`config.mk`:
```
export PLATFORM = asap7
export DESIGN_NAME = grad_mag
export DESIGN_NICKNAME = d
export VERILOG_FILES = /design/src/rtl/grad_mag.sv
export SDC_FILE = /design/constraint.sdc
export NUM_CORES = 1
export LEC_CHECK = 0
export BUFFER_PORTS_ARGS = -buffer_cell BUFx2_ASAP7_75t_R
export CAP_MARGIN = 20
export CORE_ASPECT_RATIO = 0.9
export CORE_MARGIN = 0.75
export CORE_UTILIZATION = 55
export CORNER = TC
export DETAILED_ROUTE_END_ITERATION = 12
export PLACE_DENSITY = 0.78
export SETUP_SLACK_MARGIN = 50.0
export SLEW_MARGIN = 20
export SYNTH_ARGS = -nofsm -noshare
export SYNTH_HDL_FRONTEND = slang
export SYNTH_SLANG_ARGS = --single-unit
```
`constraint.sdc`:
```
# times in ps, capacitances in fF
create_clock -name clk -period 1180 [get_ports clk]
set_clock_uncertainty 15 [all_clocks]
set_input_delay 236 -clock clk [delete_from_list [all_inputs] [get_ports clk]]
set_output_delay 236 -clock clk [all_outputs]
set_load 5 [all_outputs]
```
`src/rtl/grad_mag.sv`:
```
// Gradient-magnitude stage: streams {Gx,Gy} from gradient memory and writes saturated L1 magnitude.
// Optional GRAD_MAG_THRESH_EN turns the output into a binary edge map using THRESH.
module grad_mag #(
   parameter int unsigned W_LOG2 = 8,
   parameter int unsigned H_LOG2 = 8,
   parameter int unsigned SHIFT  = 1,
   parameter int unsigned THRESH = 64
) (
   input  logic        clk,
   input  logic        reset,
   input  logic        start,
   output logic        grad_rd,
   output logic [15:0] grad_addr,
   input  logic [19:0] grad_di,
   output logic        mag_wr,
   output logic [15:0] mag_addr,
   output logic [7:0]  mag_do,
   output logic [7:0]  max_mag,
   output logic        done
);

   localparam int unsigned AW = W_LOG2 + H_LOG2;
   localparam logic [15:0] LastAddr = 16'((32'd1 << AW) - 32'd1);

   if (AW > 16 || THRESH > 256) begin : g_bad_param
      $error("grad_mag: W_LOG2+H_LOG2 must be <= 16 and THRESH <= 256");
   end

   typedef enum logic [1:0] {StIdle, StRead, StDrain, StDone} state_e;

   state_e      state_q, state_d;
   logic [15:0] cnt_q, cnt_d;
   logic        grad_rd_q, grad_rd_d;
   logic [15:0] grad_addr_q, grad_addr_d;
   logic        v1_q, v1_d;
   logic [15:0] a1_q, a1_d;
   logic        mag_wr_q, mag_wr_d;
   logic [15:0] mag_addr_q, mag_addr_d;
   logic [7:0]  mag_do_q, mag_do_d;
   logic [7:0]  max_q, max_d;
   logic        done_q, done_d;

   // Magnitude datapath, evaluated on the cycle grad_di is valid (v1_q).
   logic [10:0] gx_ext, gy_ext, ax, ay;
   logic [11:0] sum, shifted;
   logic [7:0]  sat, pix;
   logic        border;

   always_comb begin
      gx_ext  = {grad_di[19], grad_di[19:10]};
      gy_ext  = {grad_di[9], grad_di[9:0]};
      ax      = gx_ext[10] ? (~gx_ext + 11'd1) : gx_ext;
      ay      = gy_ext[10] ? (~gy_ext + 11'd1) : gy_ext;
      sum     = {1'b0, ax} + {1'b0, ay};
      shifted = sum >> SHIFT;
      sat     = (shifted > 12'd255) ? 8'hFF : shifted[7:0];
      border  = (&a1_q[W_LOG2-1:0]) | (&a1_q[AW-1:W_LOG2]);
`ifdef GRAD_MAG_THRESH_EN
      pix     = (32'(sat) >= THRESH) ? 8'hFF : 8'h00;
`else
      pix     = sat;
`endif
      if (border) begin
         pix = 8'h00;
      end
   end

   always_comb begin
      state_d     = state_q;
      cnt_d       = cnt_q;
      grad_rd_d   = 1'b0;
      grad_addr_d = grad_addr_q;
      v1_d        = grad_rd_q;
      a1_d        = grad_addr_q;
      mag_wr_d    = v1_q;
      mag_addr_d  = v1_q ? a1_q : mag_addr_q;
      mag_do_d    = v1_q ? pix : mag_do_q;
      max_d       = (v1_q && (pix > max_q)) ? pix : max_q;
      done_d      = done_q;

      unique case (state_q)
         StIdle, StDone: begin
            if (start) begin
               state_d = StRead;
               cnt_d   = 16'd0;
               max_d   = 8'd0;
               done_d  = 1'b0;
            end
         end
         StRead: begin
            grad_rd_d   = 1'b1;
            grad_addr_d = cnt_q;
            cnt_d       = cnt_q + 16'd1;
            if (cnt_q == LastAddr) begin
               state_d = StDrain;
            end
         end
         StDrain: begin
            // The final write is on the outputs now; done rises as it retires.
            if (mag_wr_q && (mag_addr_q == LastAddr)) begin
               state_d = StDone;
               done_d  = 1'b1;
            end
         end
         default: state_d = StIdle;
      endcase
   end

   always_ff @(posedge clk or negedge reset) begin
      if (!reset) begin
         state_q     <= StIdle;
         cnt_q       <= 16'd0;
         grad_rd_q   <= 1'b0;
         grad_addr_q <= 16'd0;
         v1_q        <= 1'b0;
         a1_q        <= 16'd0;
         mag_wr_q    <= 1'b0;
         mag_addr_q  <= 16'd0;
         mag_do_q    <= 8'd0;
         max_q       <= 8'd0;
         done_q      <= 1'b0;
      end else begin
         state_q     <= state_d;
         cnt_q       <= cnt_d;
         grad_rd_q   <= grad_rd_d;
         grad_addr_q <= grad_addr_d;
         v1_q        <= v1_d;
         a1_q        <= a1_d;
         mag_wr_q    <= mag_wr_d;
         mag_addr_q  <= mag_addr_d;
         mag_do_q    <= mag_do_d;
         max_q       <= max_d;
         done_q      <= done_d;
      end
   end

   assign grad_rd   = grad_rd_q;
   assign grad_addr = grad_addr_q;
   assign mag_wr    = mag_wr_q;
   assign mag_addr  = mag_addr_q;
   assign mag_do    = mag_do_q;
   assign max_mag   = max_q;
   assign done      = done_q;

endmodule

```
`asap7_excerpts/config.mk`:
```
# Some lines of asap7/config.mk
# A value set with ?= is a default, which the design's own settings replace.
export DONT_USE_CELLS          = *x1p*_ASAP7* *xp*_ASAP7*
export DONT_USE_CELLS          += SDF* ICG*
export MIN_ROUTING_LAYER       ?= M2
export MIN_CLK_ROUTING_LAYER   ?= M4
export MAX_ROUTING_LAYER       ?= M7
```
`asap7_excerpts/tech.lef`:
```
# Some lines of asap7/lef/asap7_tech_1x_201209.lef
LAYER M2
  TYPE ROUTING ;
  DIRECTION HORIZONTAL ;
  WIDTH 0.018 ;
  PITCH 0.045 0.036 ;
END M2
LAYER M3
  TYPE ROUTING ;
  DIRECTION VERTICAL ;
  PITCH 0.036 ;
  WIDTH 0.018 ;
END M3
LAYER M4
  TYPE ROUTING ;
  DIRECTION HORIZONTAL ;
  PITCH 0.048 ;
  WIDTH 0.024 ;
END M4
LAYER M5
  TYPE ROUTING ;
  DIRECTION VERTICAL ;
  PITCH 0.048 ;
  WIDTH 0.024 ;
END M5
LAYER M6
  TYPE ROUTING ;
  DIRECTION HORIZONTAL ;
  PITCH 0.064 ;
  WIDTH 0.032 ;
END M6
LAYER M7
  TYPE ROUTING ;
  DIRECTION VERTICAL ;
  PITCH 0.064 ;
  WIDTH 0.032 ;
  TYPE ROUTING ;
  DIRECTION VERTICAL ;
END M7
# Some lines of asap7/lef/asap7sc7p5t_28_R_1x_220121a.lef
SITE asap7sc7p5t
  CLASS CORE ;
  SIZE 0.054 BY 0.270 ;
END asap7sc7p5t
```
`asap7_excerpts/setRC.tcl`:
```
# Some lines of asap7/setRC.tcl
# Resistance in kohm and capacitance in fF, per um of wire. Final timing uses extracted values instead.
set_layer_rc -layer M2 -resistance 4.62311E-02 -capacitance 1.84542E-01
set_layer_rc -layer M3 -resistance 3.63251E-02 -capacitance 1.53955E-01
set_layer_rc -layer M4 -resistance 2.03083E-02 -capacitance 1.89434E-01
set_layer_rc -layer M5 -resistance 1.93005E-02 -capacitance 1.71593E-01
set_layer_rc -layer M6 -resistance 1.18619E-02 -capacitance 1.76146E-01
set_layer_rc -layer M7 -resistance 1.25311E-02 -capacitance 1.47030E-01
set_wire_rc -signal -resistance 3.23151E-02 -capacitance 1.73323E-01
set_wire_rc -clock -resistance 5.13971E-02 -capacitance 1.44549E-01
```
`asap7_excerpts/cells.lib`:
```
/* Parts of the Liberty data used for synthesis and timing (excerpt, values as in the source).
   Cells: for some kinds of gate, the type with the most instances after synthesis (run 1). Some
   cells of the worst setup path after synthesis (run 1) are included. Some of that path's arcs have
   their delay table, in full. Of an arc's conditions, only those that set its delay on the path are
   kept. All files have the units and conditions of the first. Other cells, attributes and tables
   are omitted. */
/* asap7/lib/NLDM/asap7sc7p5t_AO_RVT_TT_nldm_211120.lib.gz */
library (asap7sc7p5t_AO_RVT_TT_nldm_211120) {
  delay_model : table_lookup;
  capacitive_load_unit (1,ff);
  leakage_power_unit : "1pW";
  time_unit : "1ps";
  voltage_unit : "1V";
  nom_temperature : 25;
  nom_voltage : 0.7;
  operating_conditions (PVT_0P7V_25C) {
    process : 1;
    temperature : 25;
    voltage : 0.7;
  }
  cell (AO21x1_ASAP7_75t_R) {
    area : 0.08748;
    leakage_power () {
      value : 121.333;
    }
    pin (Y) {
      direction : output;
      function : "(A1 * A2) + (B)";
    }
    pin (A1) {
      direction : input;
      capacitance : 0.556025;
    }
    pin (A2) {
      direction : input;
      capacitance : 0.57002;
    }
    pin (B) {
      direction : input;
      capacitance : 0.570737;
    }
  }
}
/* asap7/lib/NLDM/asap7sc7p5t_INVBUF_RVT_TT_nldm_220122.lib.gz */
library (asap7sc7p5t_INVBUF_RVT_TT_nldm_211120) {
  lu_table_template (delay_template_7x7_x1) {
    variable_1 : input_net_transition;
    variable_2 : total_output_net_capacitance;
  }
  cell (BUFx6f_ASAP7_75t_R) {
    area : 0.1458;
    pin (Y) {
      direction : output;
      function : "A";
      timing () {
        related_pin : "A";
        timing_sense : positive_unate;
        timing_type : combinational;
        cell_rise (delay_template_7x7_x1) {
          index_1 ("5, 10, 20, 40, 80, 160, 320");
          index_2 ("2.88, 5.76, 11.52, 23.04, 46.08, 92.16, 184.32");
          values ( \
            "14.6889, 17.1104, 21.3629, 29.3102, 44.8283, 75.684, 137.297", \
            "16.4199, 18.8364, 23.095, 31.0416, 46.5694, 77.4367, 139.047", \
            "19.7255, 22.1322, 26.3731, 34.3126, 49.7557, 80.5637, 142.182", \
            "24.7103, 27.1907, 31.4782, 39.4574, 54.9336, 85.8037, 147.427", \
            "31.5073, 34.1041, 38.4662, 46.4557, 61.9693, 92.7839, 154.335", \
            "40.4254, 43.3018, 47.886, 55.9021, 71.342, 102.21, 164.215", \
            "51.7087, 55.0676, 60.1395, 68.4044, 83.7605, 114.497, 176.085" \
          );
        }
      }
    }
    pin (A) {
      direction : input;
      capacitance : 1.20287;
    }
  }
  cell (INVx1_ASAP7_75t_R) {
    area : 0.04374;
    leakage_power () {
      value : 51.1588;
    }
    pin (Y) {
      direction : output;
      function : "!A";
    }
    pin (A) {
      direction : input;
      capacitance : 0.619928;
    }
  }
}
/* asap7/lib/NLDM/asap7sc7p5t_OA_RVT_TT_nldm_211120.lib.gz */
library (asap7sc7p5t_OA_RVT_TT_nldm_211120) {
  cell (OA21x2_ASAP7_75t_R) {
    area : 0.10206;
    leakage_power () {
      value : 177.822;
    }
    pin (Y) {
      direction : output;
      function : "(A1 * B) + (A2 * B)";
    }
    pin (A1) {
      direction : input;
      capacitance : 0.554684;
    }
    pin (A2) {
      direction : input;
      capacitance : 0.584891;
    }
    pin (B) {
      direction : input;
      capacitance : 0.572654;
    }
  }
}
/* asap7/lib/NLDM/asap7sc7p5t_SEQ_RVT_TT_nldm_220123.lib */
library (asap7sc7p5t_SEQ_RVT_TT_nldm_220123) {
  cell (DFFASRHQNx1_ASAP7_75t_R) {
    area : 0.37908;
    leakage_power () {
      value : 288.555;
    }
    pin (QN) {
      direction : output;
      function : "IQN";
    }
    pin (CLK) {
      direction : input;
      capacitance : 0.462899;
    }
    pin (D) {
      direction : input;
      capacitance : 0.561679;
    }
    pin (RESETN) {
      direction : input;
      capacitance : 0.73979;
    }
    pin (SETN) {
      direction : input;
      capacitance : 1.07945;
    }
    ff (IQN,IQNN) {
      clear : "!SETN";
      clocked_on : "CLK";
      next_state : "!D";
      preset : "!RESETN";
    }
  }
}
/* asap7/lib/NLDM/asap7sc7p5t_SIMPLE_RVT_TT_nldm_211120.lib.gz */
library (asap7sc7p5t_SIMPLE_RVT_TT_nldm_211120) {
  lu_table_template (delay_template_7x7_x1) {
    variable_1 : input_net_transition;
    variable_2 : total_output_net_capacitance;
  }
  cell (MAJx2_ASAP7_75t_R) {
    area : 0.13122;
    pin (Y) {
      direction : output;
      function : "(A * B) + (A * C) + (B * C)";
      timing () {
        related_pin : "C";
        timing_sense : positive_unate;
        timing_type : combinational;
        when : "(!A * B)";
        cell_fall (delay_template_7x7_x1) {
          index_1 ("5, 10, 20, 40, 80, 160, 320");
          index_2 ("1.44, 2.88, 5.76, 11.52, 23.04, 46.08, 92.16");
          values ( \
            "27.1026, 30.654, 36.5086, 46.7065, 65.8418, 103.434, 178.365", \
            "28.7274, 32.2831, 38.1369, 48.3379, 67.4714, 105.066, 179.999", \
            "31.6061, 35.1627, 41.0159, 51.2183, 70.3566, 107.958, 182.889", \
            "36.8218, 40.3671, 46.2383, 56.4334, 75.5673, 113.171, 188.101", \
            "44.6411, 48.3506, 54.463, 64.8294, 84.0649, 121.66, 196.604", \
            "55.4399, 59.5234, 65.8787, 76.5576, 95.9765, 133.694, 208.677", \
            "70.453, 75.0153, 81.9651, 93.1067, 112.764, 150.518, 225.639" \
          );
        }
      }
    }
    pin (A) {
      direction : input;
      capacitance : 0.597618;
    }
    pin (B) {
      direction : input;
      capacitance : 1.12771;
    }
    pin (C) {
      direction : input;
      capacitance : 0.95901;
    }
  }
  cell (NAND2x1_ASAP7_75t_R) {
    area : 0.08748;
    leakage_power () {
      value : 91.2355;
    }
    pin (Y) {
      direction : output;
      function : "(!A) + (!B)";
    }
    pin (A) {
      direction : input;
      capacitance : 0.990183;
    }
    pin (B) {
      direction : input;
      capacitance : 0.990331;
    }
  }
  cell (OR3x1_ASAP7_75t_R) {
    area : 0.08748;
    pin (Y) {
      direction : output;
      function : "(A) + (B) + (C)";
      timing () {
        related_pin : "A";
        timing_sense : positive_unate;
        timing_type : combinational;
        cell_fall (delay_template_7x7_x1) {
          index_1 ("5, 10, 20, 40, 80, 160, 320");
          index_2 ("0.72, 1.44, 2.88, 5.76, 11.52, 23.04, 46.08");
          values ( \
            "25.7458, 29.3404, 35.2803, 45.5561, 64.7056, 102.143, 176.808", \
            "26.7856, 30.3813, 36.3023, 46.604, 65.7187, 103.179, 177.828", \
            "29.6559, 33.2429, 39.1567, 49.4658, 68.614, 106.062, 180.722", \
            "35.1281, 38.7962, 44.7739, 55.0552, 74.2353, 111.694, 186.353", \
            "43.2963, 47.0516, 53.1983, 63.8639, 83.2008, 120.714, 195.362", \
            "55.0486, 59.0514, 65.3853, 75.8466, 95.5756, 133.269, 208.129", \
            "72.1277, 76.5694, 83.3569, 94.335, 113.851, 151.605, 226.904" \
          );
        }
      }
    }
    pin (A) {
      direction : input;
      capacitance : 0.591509;
    }
    pin (B) {
      direction : input;
      capacitance : 0.553062;
    }
    pin (C) {
      direction : input;
      capacitance : 0.553348;
    }
  }
}
```
# The excerpt's cells in the synthesized netlist (run 1)
# synth_cells_by_type
lib_cell	n	total_area_um2
DFFASRHQNx1	86	32.601
INVx1	76	3.324
OA21x2	56	5.715
NAND2x1	45	3.937
AO21x1	33	2.887
OR3x1	16	1.400
MAJx2	6	0.787
BUFx6f	4	0.583
types not in the excerpt (36)	184	22.264
all cells	506	73.498

# Worst setup path after synthesis (run 1), arc by arc
# Ideal clock, no wire load.
# synth_path_start
path_kind	input port to flip-flop
port_arrival_ps	236.0
# synth_arcs
lib_cell	pins	edges	input_slew_ps	fanout	output_load_fF	arc_delay_ps
BUFx6f	A -> Y	rise -> rise	0.0	10	6.62	16.0
NAND2x1	B -> Y	rise -> fall	14.0	1	0.84	9.4
XNOR2x2	B -> Y	fall -> rise	10.5	1	2.00	31.1
FAx1	B -> CON	rise -> fall	14.9	2	1.22	21.8
INVx1	A -> Y	fall -> rise	29.0	1	1.49	17.9
FAx1	CI -> CON	rise -> fall	20.7	2	1.57	24.2
MAJx2	A -> Y	fall -> fall	33.5	1	0.58	32.5
OA21x2	A2 -> Y	fall -> fall	9.9	2	2.10	26.7
MAJx2	B -> Y	fall -> fall	13.6	3	2.28	33.1
MAJx2	C -> Y	fall -> fall	15.1	2	1.72	30.9
INVx1	A -> Y	fall -> rise	13.2	1	1.49	13.0
FAx1	CI -> CON	rise -> fall	16.7	3	2.88	30.6
OR3x1	A -> Y	fall -> fall	48.9	1	0.40	35.3
OA211x2	C -> Y	fall -> fall	10.8	1	1.25	38.4
OAI21x1	B -> Y	fall -> rise	14.9	5	3.22	14.7
XNOR2x2	B -> Y	rise -> rise	35.4	2	1.10	30.8
AND4x2	C -> Y	rise -> rise	12.1	2	1.91	38.4
AO31x2	A1 -> Y	rise -> rise	19.0	3	2.11	26.3
BUFx4f	A -> Y	rise -> rise	16.8	10	10.89	29.0
OA21x2	A2 -> Y	rise -> rise	27.8	1	0.58	25.0
OA21x2	A2 -> Y	rise -> rise	9.9	1	0.56	19.7
# synth_path_end
arrival_ps	780.8
t_required_ps	1146.2
setup_slack_ps	365.4

==> flow_results.org, run 1 <==
** Power
- Max IR drop VDD :: 0.7421 mV
- Switching part of the total :: 0.3987
- Of the total power, registers draw 0.347.
- Internal cell power :: 92.27 uW
- Leakage power of the design :: 0.06365 uW
- The share of total power dissipated in the clock network is 0.312.
- Power Dens Cells :: 1801 nW/um^2
- Combinational group share of total power :: 0.342
- For this design the total switching power over the nets is 61.21 uW.

** Timing
- Setup repair after global routing left no endpoint under its margin.
- In the final timing run, aggregate negative setup slack is 0 ps.
- Final hold vios :: 0
- Setup violations remaining at the end of the flow were counted as 0.
- The worst pin sits at a relative slew slack of 0.3729.
- The clock period could shrink to 863.4 ps.
- Portion of the clock cycle consumed by the worst path in the final layout :: 0.7317
- Top achievable clock speed :: 1158 MHz
- Number of pins with negative max-slew slack in the final report :: 0
- For the pin with the worst max-slew slack, the measured transition is 200.7 ps.

** GRT
- Pin count of the biggest net entering global routing :: 57
- For this run, the total global-route usage over all layers was measured as 0.09547.
- Global-route wire length before repair :: 2112 um
- After global routing the overflow that remains totals 0.
- Via count of the first global-routing pass :: 4536

** Synthesis
- For this run, the number of Yosys warnings is 1.
- In the synthesized netlist the dominant register cell turns out to be DFFASRHQNx1_ASAP7_75t_R.
- Netlist cell types :: 44
- The cell area that synthesis handed to floorplanning was 73.50 um^2.
- Seq/Total Area, Yosys :: 0.4436
- After technology mapping, the gate count stands at 506.
- Averaged over all synthesized cells, the footprint is 0.1453 um^2.
- After synthesis the netlist holds a flip-flop and latch count of 86.
- After synthesis, the share of flip-flops with an asynchronous set or reset is 1.000.

** Worst setup path
- For the worst setup path, the data required time is 1223 ps.
- STA classifies the critical path startpoint as a primary input.
- The endpoint identified for the worst register-to-register timing path is max_mag[1].
- The setup check on the worst reg-to-reg path leaves a slack of 637 ps.
- Capturing element type of the critical path :: flop
- Maximum fanout count along the critical path :: 12
- Launch instance of the worst register-to-register path :: a1_q[14]
- At the worst endpoint, the arrival time is 907 ps.
- Count of cells along the worst register-to-register path :: 10
- Worst Setup Path Type :: in -> reg

** Final layout
- Filler-free cell count of the finished design :: 743
- P&R area growth vs syn :: 15.99%
- Counting the fill cells in the layout gives 704.
- Share of cells above drive strength 1 :: 0.3394
- The sequential cells in the finished layout cover a total of 32.60 um^2.
- In the final layout, the multi-input gates occupy 35.76 um^2.
- 0 antenna diodes ended up in the layout.
- Layout Nets :: 685

** Floorplan
- The floorplan step defined a die boundary enclosing 170.6 um^2.
- Effective utilization at floorplan :: 0.5601
- Chip Width :: 13.69 um
- The die is 12.47 um tall.
- Placeable core region :: 131.2 um^2
- 74 I/O pins were placed.
- The floorplan has 40 rows.

** Clock network
- Clock-pin slew was measured on the worst setup and hold paths at 29 ps.
- Hold buffers post-CTS :: 0
- The clock tree synthesis step divided the H-tree into 3 levels.
- Counting the buffers created by CTS gives 9.
- Clock tree synthesis selected as its root buffer the cell BUFx4_ASAP7_75t_R.
- Worst-skew pair later-pin latency :: 66 ps
- TritonCTS clock tree :: done
- Post-CTS repair changed the size of 0 cells.
- Number of buffers on the longest clock path :: 2
- CTS sink count :: 86
- Buffer count from post-CTS setup fixing :: 0

** Min path
- Cell count of the worst hold path :: 1
- Hold worst-path end :: a1_q[14]
- The min-delay analysis places its worst path in the category reg -> reg.
- The startpoint identified for the worst hold timing path is grad_addr[14].

** Run
- Max-cap viol count :: 0

** Placed design
- Detailed placement finished with a half-perimeter wire length of 1031 um.
- Count of buffers from port buffering :: 73
- RePlAce Congestion :: 0.5548
- Including well taps, the total number of placed cells is 728.

** Routing
- Via/cell ratio :: 6.798
- The routed layout has 5051 vias.
- The detailed router finished its first iteration with 134 violations.
- Dividing the detail-routed wire length by the instance count gives 1.750 um.
- The detail route stage leaves a number of antenna-violating nets equal to 0.
- Total routed wirelength :: 1300 um
- The first detailed-routing pass took 2 iterations.
- For this run, design rule violations remaining after detail routing come to 0.

** Run status
- The run finished with clean final reports.
[kinds of logic (layout without fill, tap and decap cells)]
| group | count (synthesis) | count (layout) | share of synthesized area |
|---|---|---|---|
| other | 1 | 86 | 0.0005951 |
| XOR/XNOR | 25 | 25 | 0.05475 |
| AO/OA/AOI/OAI | 143 | 143 | 0.2160 |
| adder cells (fa/ha/maj) | 9 | 9 | 0.01904 |
| flip-flops | 86 | 86 | 0.4436 |
| AND/OR/NAND/NOR | 147 | 147 | 0.1968 |
| buffers and inverters | 95 | 167 | 0.06923 |
[layer usage]
| layer | global-route usage | wire length, um | up-vias |
|---|---|---|---|
| M1 | - | - | 1909 |
| M2 | 0.2257 | 500 | 2773 |
| M3 | 0.1894 | 623 | 310 |
| M4 | 0.02018 | 121 | 59 |
| M5 | 0.03522 | 54 | 0 |
| M6 | 0 | 0 | 0 |
| M7 | 0 | 0 | - |
[power groups by stage]
stage | Clock, uW | Combinational, uW | Sequential [uW]
floorplan | 0 | 44.8 | 55.0
global route | 51.1 | 54.6 | 53.3
finish | 47.8 | 52.5 | 53.2
global placement | 0 | 51.3 | 55.0
CTS | 48.5 | 52.2 | 53.3
detailed placement | 0 | 52.1 | 55.1
[synth_stat cells (10+ instances only)]
| master | n | share of area |
|---|---|---|
| DFFASRHQNx1_ASAP7_75t_R | 86 | 0.44 |
| AOI21x1_ASAP7_75t_R | 13 | 0.021 |
| AND2x2_ASAP7_75t_R | 20 | 0.024 |
| OAI21x1_ASAP7_75t_R | 10 | 0.016 |
| XNOR2x2_ASAP7_75t_R | 19 | 0.041 |
| BUFx2_ASAP7_75t_R | 13 | 0.013 |
| NAND2x1_ASAP7_75t_R | 45 | 0.054 |
| OR2x2_ASAP7_75t_R | 12 | 0.014 |
| AO21x1_ASAP7_75t_R | 33 | 0.039 |
| OR3x1_ASAP7_75t_R | 16 | 0.019 |
| INVx1_ASAP7_75t_R | 76 | 0.045 |
| NOR2x1_ASAP7_75t_R | 13 | 0.015 |
| OR4x1_ASAP7_75t_R | 14 | 0.019 |
| NOR3x1_ASAP7_75t_R | 13 | 0.028 |
| OA21x2_ASAP7_75t_R | 56 | 0.078 |
[critical path: stages]
cell                  delay, ps
BUFx2_ASAP7_75t_R            27
NAND2x1_ASAP7_75t_R          18
XNOR2x2_ASAP7_75t_R          40
FAx1_ASAP7_75t_R             29
INVx1_ASAP7_75t_R            19
FAx1_ASAP7_75t_R             33
MAJx2_ASAP7_75t_R            33
OA21x2_ASAP7_75t_R           24
MAJx2_ASAP7_75t_R            30
MAJx2_ASAP7_75t_R            28
INVx1_ASAP7_75t_R            12
FAx1_ASAP7_75t_R             41
OR3x1_ASAP7_75t_R            25
OA211x2_ASAP7_75t_R          28
OAI21x1_ASAP7_75t_R          21
XNOR2x2_ASAP7_75t_R          35
AND4x2_ASAP7_75t_R           40
AOI211x1_ASAP7_75t_R         97
OR2x2_ASAP7_75t_R            57
AO21x1_ASAP7_75t_R           26
[cell usage in the layout (no fill, tap or decap), types with 4 or more instances in the layout]
master / count
AND2x2_ASAP7_75t_R: 20
AO21x1_ASAP7_75t_R: 33
AO32x1_ASAP7_75t_R: 4
AOI21x1_ASAP7_75t_R: 13
BUFx2_ASAP7_75t_R: 73
BUFx4_ASAP7_75t_R: 9
DFFASRHQNx1_ASAP7_75t_R: 86
INVx1_ASAP7_75t_R: 76
MAJx2_ASAP7_75t_R: 6
NAND2x1_ASAP7_75t_R: 45
NOR2x1_ASAP7_75t_R: 13
NOR3x1_ASAP7_75t_R: 13
OA211x2_ASAP7_75t_R: 6
OA21x2_ASAP7_75t_R: 56
OAI21x1_ASAP7_75t_R: 10
OAI22x1_ASAP7_75t_R: 5
OR2x2_ASAP7_75t_R: 12
OR3x1_ASAP7_75t_R: 16
OR4x1_ASAP7_75t_R: 14
TIEHIx1_ASAP7_75t_R: 86
XNOR2x2_ASAP7_75t_R: 19
XOR2x2_ASAP7_75t_R: 5
[how the worst max path moves through the flow]
stage                     from         end  slack [ps]  cells past startpoint
floorplan           grad_di[9]  max_mag[0]         365                     21
detailed placement  grad_di[9]  max_mag[1]         256                     20
finish              grad_di[9]  max_mag[1]         317                     20
CTS                 grad_di[9]  max_mag[1]         324                     20
global placement    grad_di[9]  max_mag[1]         276                     20
global route        grad_di[9]  max_mag[1]         302                     20
[flip-flops by register name, summed over array words and instances (netlist names)]
signal     count
mag_wr         1
max_mag        8
grad_rd        1
a1_q          16
mag_addr      16
mag_do         8
mag_wr_d       1
cnt_q         16
grad_addr     16
done           1
state_q        2
[through the flow]
step	power, uW	instance area (um^2)	utilization	hold slack (ps)	worst slack, ps
detailed placement	107.2	83.37	0.6353	37.65	255.5
finish	153.5	85.25	0.6497	31.89	316.6
CTS	153.9	85.25	0.6497	33.27	324.3
floorplan	99.86	77.22	-	39.95	365.4
global placement	106.4	83.37	0.6353	37.62	276.0
global route	159.0	85.25	0.6497	35.48	301.6
[area by class of cell]
cell class,count,share of cell area
Inverter,76,0.03899
Timing Repair Buffer,76,0.06550
Sequential cell,86,0.3824
Clock buffer,9,0.01077
Clock inverter,6,0.01129
Multi-Input combinational cell,324,0.4195
Tie cell,86,0.04413
Tap cell,80,0.02736
Note: power is estimated with default switching activity, not from simulation.
==> inputs of run 2 (changes only) <==
Settings changed: ABC_AREA from default to 1, CORE_UTILIZATION 55 to 53.
Clock period 1180 ps to 741 ps, I/O delays scaled along.
==> flow_results.org, run 2 <==
** Run status
- The run finished with clean final reports.

** Placed design
- The placer's final routability congestion estimate came to 0.5735 (+3.4%).
- The total instance count after detailed placement was 781 (+7.3%).
- Post-DP HPWL :: 1016 um (-1.4%)
- The quantity of I/O buffers inserted on ports was 73 (unchanged).

** Clock network
- The clock sink count is 86 (unchanged).
- TritonCTS clock tree :: done
- The number of setup buffers added after CTS was 0 (unchanged).
- CTS placed an instance of BUFx4_ASAP7_75t_R at the clock tree root.
- The worst-skew pair later-pin latency was 66 ps (about the same).
- The maximum count of clock buffers along a single path was 2 (unchanged).
- Hold buffers post-CTS :: 0 (unchanged)
- Clock buffers created by TritonCTS :: 9 (unchanged)
- The clock transition at the registers of the reported paths was 25 ps (-4 ps).
- The post-CTS resize count was 0 (unchanged).
- Number of H-tree branching levels :: 3 (unchanged)

** Timing
- Portion of the clock cycle consumed by the worst path in the final layout :: 0.8558
- Tightest Pin Transition :: 147.3 ps (-53.42 ps)
- Setup repair after global routing left no endpoint under its margin.
- The headroom to the max-slew limit was 0.5398 (+0.1669).
- Total negative slack for setup checks :: 0 ps (unchanged)
- After layout, the minimum clock period comes to 634.2 ps.
- Number of setup violations in the final report :: 0 (unchanged)
- Final hold vios :: 0 (unchanged)
- Top achievable clock speed :: 1577 MHz
- Number of pins with negative max-slew slack in the final report :: 0 (unchanged)

** GRT
- The overall global routing resource usage was 0.08910 (-0.006375).
- The wire length of the first global-routing pass came to 2100 um (-0.57%).
- The overflow left after global routing is 0 (unchanged).
- Pin count of the biggest net entering global routing :: 58 (+1.8%)
- The via count of the first global-routing pass is 4649 (+2.5%).

** Run
- Max-cap viol count :: 0 (unchanged)

** Power
- The leakage power of the design came to 0.06320 uW (-0.70%).
- Total power :: 400.0 uW (+160%)
- Power Dens Cells :: 4545 nW/um^2 (+150%)
- The worst ir drop on vdd is 1.374 mV (+85%).

** Synthesis
- The post-synthesis area per instance was 0.1364 um^2 (-6.1%).
- Netlist cell types :: 33 (-25%)
- Area share of the largest cell type after synthesis :: 0.4331 (-0.01048)
- Counting instances in the post-synthesis netlist gives the leading cell types as INVx1_ASAP7_75t_R, DFFASRHQNx1_ASAP7_75t_R, NOR2x1_ASAP7_75t_R.
- The flip-flop and latch count after synthesis was 86 (unchanged).
- In the post-synthesis netlist, the cell with the most instances is INVx1_ASAP7_75t_R.
- Warnings from Yosys :: 1 (unchanged)
- Most used flip-flop cell after synthesis :: DFFASRHQNx1_ASAP7_75t_R
- Cell area after synthesis :: 75.28 um^2 (+2.4%)
- The number of cells produced by synthesis came to 552 (+9.1%).
- Ranked by total cell area, the synthesized netlist is headed by DFFASRHQNx1_ASAP7_75t_R, NOR2x1_ASAP7_75t_R, INVx1_ASAP7_75t_R.
- Seq/Total Area, Yosys :: 0.4331 (-0.01048)
- Summed over all instances, the cell type with the most area after synthesis is DFFASRHQNx1_ASAP7_75t_R.
- The proportion of register bits with asynchronous set or reset after synthesis came to 1.000 (unchanged).

** Floorplan
- # IOs :: 74 (unchanged)
- Die height :: 12.81 um (+2.7%)
- The width of the die is 14.06 um (+2.8%).
- The die outline area was 180.1 um^2 (+5.5%).
- The standard cell core area came to 138.7 um^2 (+5.7%).
- The starting utilization of the core area is 0.5428 (-0.01732).
- The number of rows in the core area came to 41 (+2.5%).

** Routing
- Routed length per placed instance :: 1.584 um (-9.4%)
- Via count :: 4922 (-2.6%)
- M3 WL :: 635 um (+1.9%)
- DRT M2 WL :: 499 um (-0.20%)
- Initial DRC Count :: 69 (-49%)
- Total routed wirelength :: 1266 um (-2.6%)
- Remaining number of nets flagged by the antenna check after routing :: 0 (unchanged)
- Via/cell ratio :: 6.160 (-9.4%)
- Number of detailed-routing iterations run before antenna repair :: 3 (+1)
- Drc violations :: 0 (unchanged)
- M4 routed WL :: 103 um (-15%)

** Worst setup path
- Most frequent cell on the critical path :: OAI21x1_ASAP7_75t_R
- Critical Path RT :: 771 ps (-452 ps)
- The signal on the critical path passes through BUFx2 -> OAI21x1 -> AOI21x1 -> AO21x1 -> FAx1 -> INVx1 -> FAx1 -> AOI21x1 -> OAI21x1 -> OAI21x1 -> FAx1 -> XNOR2x2 -> OAI21x1 -> INVx1 -> NAND2x1 -> AOI21x1 -> AOI21x1 -> OAI21x1 -> NAND2x2 -> OAI21x1 -> NOR2x2.
- The worst setup path is of the in -> reg kind.
- The critical path arrival is 665 ps (-242 ps).
- STA classifies the critical path startpoint as a primary input.
- STA classifies the critical path endpoint as a flop.
- The top fanout value on the critical path was 16 (+4).
- For this design, the slowest cell found on the critical path is XNOR2x2_ASAP7_75t_R.
- Crit-path max cell delay :: 43 ps (-54 ps)

** Final layout
- The share of the core filled with cells in the final layout was 0.6346 (-0.01510).
- Most common cell after layout, fill and taps aside :: INVx1_ASAP7_75t_R
- Number of diodes added for antenna fixing :: 0 (unchanged)
- Filler-free cell count of the finished design :: 799 (+7.5%)
- Share of cells above drive strength 1 :: 0.2483 (-0.09111)
- The library cells used most frequently in the layout, excluding fill and tap cells, are INVx1_ASAP7_75t_R, DFFASRHQNx1_ASAP7_75t_R, TIEHIx1_ASAP7_75t_R, BUFx2_ASAP7_75t_R, NOR2x1_ASAP7_75t_R.
- Layout Nets :: 738 (+7.7%)
- The area growth from synthesis to layout is 16.91%.

** Min path
- The tightest min-delay check is of the reg -> reg type.
==> run 2: changes by cell type after synthesis, moves of 10 or more <==
cell and change:
NOR2x1_ASAP7_75t_R +52, OA21x2_ASAP7_75t_R -47, INVx1_ASAP7_75t_R +38, OAI21x1_ASAP7_75t_R +27, XOR2x2_ASAP7_75t_R +23, AO21x1_ASAP7_75t_R +16
XNOR2x2_ASAP7_75t_R -14, NOR3x1_ASAP7_75t_R -13, OR3x1_ASAP7_75t_R -13, NOR2x2_ASAP7_75t_R +12, OR2x2_ASAP7_75t_R -12, OR4x1_ASAP7_75t_R -10
==> run 2: area by class of cell <==
cell class	instances	area, um^2
Clock inverter	6	0.7436
Fill cell	715	50.68
Sequential cell	86	32.60
Tie cell	86	3.762
Multi-Input combinational cell	334	36.06
Clock buffer	10	1.094
Tap cell	82	2.391
Inverter	116	5.103
Timing Repair Buffer	79	6.255
==> run 2: cell families after synthesis <==
kind of cell	count (synthesis)	synth area share
and+or+nand+nor	172	0.2245
buffers and inverters	131	0.08735
AOI/OAI and AO/OA	125	0.1737
DFF	86	0.4331
xor gates and xnor gates	34	0.07263
adders and majority gates	3	0.008135
other	1	0.0005811
==> run 2: routing by layer <==
| metal | vias to the layer above | global-route usage | part of all wire |
|---|---|---|---|
| M2 | 2677 | 0.2100 | 0.39 |
| M7 | - | 0 | 0 |
| M1 | 1936 | - | - |
| M5 | 0 | 0.01838 | 0.022 |
| M3 | 261 | 0.1853 | 0.50 |
| M6 | 0 | 0 | 0 |
| M4 | 48 | 0.02258 | 0.081 |
==> run 2: critical path, delay by kind of cell <==
| kind | cells | cell delay (ps) |
|---|---|---|
| AOI/OAI and AO/OA | 11 | 231 |
| xor gates and xnor gates | 1 | 43 |
| adders and majority gates | 3 | 93 |
| buffers and inverters | 3 | 74 |
| and+or+nand+nor | 3 | 70 |
==> run 2: worst paths after layout <==
kind | from | end | slack, ps | depth (start not counted)
hold / removal | grad_rd | mag_wr_d | 31 | 1
hold reg to reg | grad_rd | mag_wr_d | 31 | 1
min in group asynchronous | reset | mag_do[4] | 63 | 1
setup / recovery | grad_di[0] | max_mag[0] | 107 | 21
setup reg to reg | cnt_q[1] | state_q[1] | 263 | 17
max in group asynchronous | reset | cnt_q[3] | 500 | 4
==> run 2: per-stage QoR <==
step	instance area (um^2)	hold WS [ps]	setup WS, ps
final	88.00	31.02	106.8
after global routing	88.00	30.49	84.66
after floorplan	78.99	39.87	73.73
after detailed placement	85.58	34.08	35.30
after global placement	85.58	33.88	48.71
after CTS	87.42	29.76	107.3
==> run 2: power breakdown <==
part | total, uW | switching (uW) | internal (uW)
sequential | 124 | 9.99 | 114
clock | 80.1 | 49.4 | 30.7
combinational | 196 | 116 | 80.4
==> inputs of run 3 (changes only) <==
Settings changed: CORE_ASPECT_RATIO 0.9 to 0.6, TNS_END_PERCENT from default to 20.
==> flow_results.org, run 3 (synthesized netlist as in run 2, its figures left out) <==
** Run status
- The run finished with clean final reports.

** GRT
- The largest net degree at the start of global routing came to 56 (-3.4%).
- Via count of the first global-routing pass :: 4511 (-3.0%)
- Global-route wire length before repair :: 2131 um (+1.5%)
- Total global-route track usage :: 0.09172 (+0.002621)
- The overflow left after global routing is 0 (unchanged).

** Power
- The power share of the clock group came to 0.198 (-0.002).
- Combinational group share of total power :: 0.493 (+0.002)
- The share of power burned in registers is 0.309 (about the same).
- Max IR drop VDD :: 2.379 mV (+73%)
- Power Dens Cells :: 4573 nW/um^2 (+0.63%)
- Switch Pwr :: 173.2 uW (-1.1%)
- Switching part of the total :: 0.4337 (-0.004276)
- The internal power contribution came to 226.1 uW (+0.62%).
- The total power of the final layout is 399.4 uW (-0.14%).
- Leakage power of the design :: 0.06327 uW (+0.11%)

** Floorplan
- # IOs :: 74 (unchanged)
- The die outline area came to 181.2 um^2 (+0.62%).
- Number of standard-cell rows in the floorplan :: 33 (-20%)
- The width of the die was 16.89 um (+20%).
- The starting utilization of the core area was 0.5509 (+0.008107).
- Placeable core region :: 136.6 um^2 (-1.5%)
- The die boundary height is 10.73 um (-16%).

** Timing
- Number of pins with negative max-slew slack in the final report :: 0 (unchanged)
- Worst relative slew slack :: 0.5359 (-0.003983)
- Unrepaired setup endpoints after global routing :: false
- Final hold vios :: 0 (unchanged)
- The maximum clock rate came to 1572 MHz (-0.29%).
- Total negative slack for setup checks :: 0 ps (unchanged)
- The final hold slack was 29.81 ps (-1.213 ps).
- Tightest Pin Transition :: 148.5 ps (+1.275 ps)
- Portion of the clock cycle consumed by the worst path in the final layout :: 0.8583 (+0.002520)
- The number of setup violations in the final report was 0 (unchanged).
- Min cycle time layout :: 636.0 ps (+1.867 ps)

** Placed design
- Count of buffers from port buffering :: 73 (unchanged)
- Post-DP HPWL :: 1072 um (+5.5%)
- RePlAce Congestion :: 0.5708 (-0.47%)
- The area after detailed placement is 85.12 um^2 (-0.55%).

** Final layout
- Most common cell after layout, fill and taps aside :: INVx1_ASAP7_75t_R
- Commonest cells after routing, fill and taps aside :: INVx1_ASAP7_75t_R, DFFASRHQNx1_ASAP7_75t_R, TIEHIx1_ASAP7_75t_R, BUFx2_ASAP7_75t_R, NOR2x1_ASAP7_75t_R
- The area growth from synthesis to layout is 16.02%.
- Share of cells above drive strength 1 :: 0.2472 (-0.001050)
- Number of diodes added for antenna fixing :: 0 (unchanged)
- The final net count was 738 (unchanged).
- Post-layout instance area :: 87.33 um^2 (-0.76%)

** Routing
- Via count :: 5001 (+1.6%)
- The average vias per placed instance was 6.395 (+3.8%).
- The total wire length after detailed routing came to 1313 um (+3.7%).
- Initial DRC Count :: 149 (+120%)
- Remaining number of nets flagged by the antenna check after routing :: 0 (unchanged)
- The detail-routed net length per standard cell was 1.679 um (+6.0%).
- Drc violations :: 0 (unchanged)
- The number of search-and-repair iterations in the first detailed-routing pass was 4 (+1).

** Worst setup path
- In this run the critical register-to-register path is launched from cnt_q[1].
- The critical path arrival is 667 ps (+3 ps).
- Critical Path RT :: 772 ps (about the same)
- The worst setup path is launched from a primary input.
- The top fanout value on the critical path was 16 (unchanged).
- The critical path is of the in -> reg type.
- Capturing element type of the critical path :: flop
- In this run the worst setup path begins at grad_di[10].

** Clock network
- The count of H-tree levels built during CTS is 3 (unchanged).
- Hold buffers post-CTS :: 0 (unchanged)
- The worst-skew pair later-pin latency was 65 ps (about the same).
- The TritonCTS buffer count was 9 (unchanged).
- TritonCTS built the clock tree.
- CTS sink count :: 86 (unchanged)
- Clock-pin slew of the registers on the worst-case setup and hold paths :: 26 ps (about the same)
- Number of buffers on the longest clock path :: 2 (unchanged)
- Buffer count from post-CTS setup fixing :: 0 (unchanged)
- CTS placed an instance of BUFx4_ASAP7_75t_R at the clock tree root.
- The post-CTS resize count is 0 (unchanged).

** Run
- The count of maximum capacitance violations was 0 (unchanged).

** Min path
- Source of the worst hold timing path :: grad_rd
- The tightest min-delay check is of the reg -> reg type.
run 3: cell count changes in the layout (fill, tap and decap cells not counted), sizes merged:
cell / previous run / this run
BUF: 89 / 90
CKINVDC: 1 / 0
INV: 121 / 120
run 3: per-layer routing:
metal  part of all wire  wire length (um)  track usage  vias to the layer above
M1                    -                 -            -                     1935
M2                 0.42               550       0.2365                     2740
M3                 0.45               586       0.1653                      273
M4                 0.11               141      0.03180                       53
M5                0.027                35      0.01985                        0
M6                    0                 0            0                        0
M7                    0                 0            0                        -
run 3: worst paths after layout:
path | endpoint | slack, ps | cells after the start
min | mag_wr_d | 30 | 1
min reg2reg | mag_wr_d | 30 | 1
min in group asynchronous | mag_addr[7] | 60 | 1
max | max_mag[4] | 105 | 22
max in group asynchronous | cnt_q[2] | 527 | 3
max reg2reg | state_q[1] | 261 | 17
run 3: layout make-up:
type                    count  area [um^2]
tie cells                  86        3.762
flip-flops and latches     86        32.60
repair buffers             79        6.313
inverters                 116        5.103
well taps                  66        1.925
clock inverters             4       0.3791
clock buffers              11        1.196
fillers                   727        49.31
multi-input cells         334        36.06
run 3: power groups by stage:
stage	logic [uW]	clock network (uW)	registers (uW)
2_1_floorplan	178	0	125
3_3_place_gp	193	0	126
3_5_place_dp	197	0	127
4_1_cts	197	79.8	124
5_1_grt	207	83.3	124
6_report	197	79.0	123
run 3: metrics by stage:
stage                     cells  setup slack, ps    util
final                       782            105.0  0.6391
after global routing        782            78.49  0.6391
after CTS                   780            104.4  0.6344
after detailed placement    765            32.08  0.6229
after global placement      765            45.92  0.6229
after floorplan             637            73.73       -
run 3: critical path, cell delays in order:
cell and delay [ps]:
BUFx2_ASAP7_75t_R 23, INVx1_ASAP7_75t_R 17, AOI21x1_ASAP7_75t_R 16, OA21x2_ASAP7_75t_R 20, AO21x1_ASAP7_75t_R 27, FAx1_ASAP7_75t_R 24
INVx1_ASAP7_75t_R 26, FAx1_ASAP7_75t_R 40, AOI21x1_ASAP7_75t_R 18, OAI21x1_ASAP7_75t_R 20, OAI21x1_ASAP7_75t_R 21, FAx1_ASAP7_75t_R 29
XNOR2x2_ASAP7_75t_R 43, OAI21x1_ASAP7_75t_R 21, INVx1_ASAP7_75t_R 25, NAND2x1_ASAP7_75t_R 18, AOI21x1_ASAP7_75t_R 15, AOI21x1_ASAP7_75t_R 16
OAI21x1_ASAP7_75t_R 17, NAND2x2_ASAP7_75t_R 39, OAI21x1_ASAP7_75t_R 25, NOR2x2_ASAP7_75t_R 14
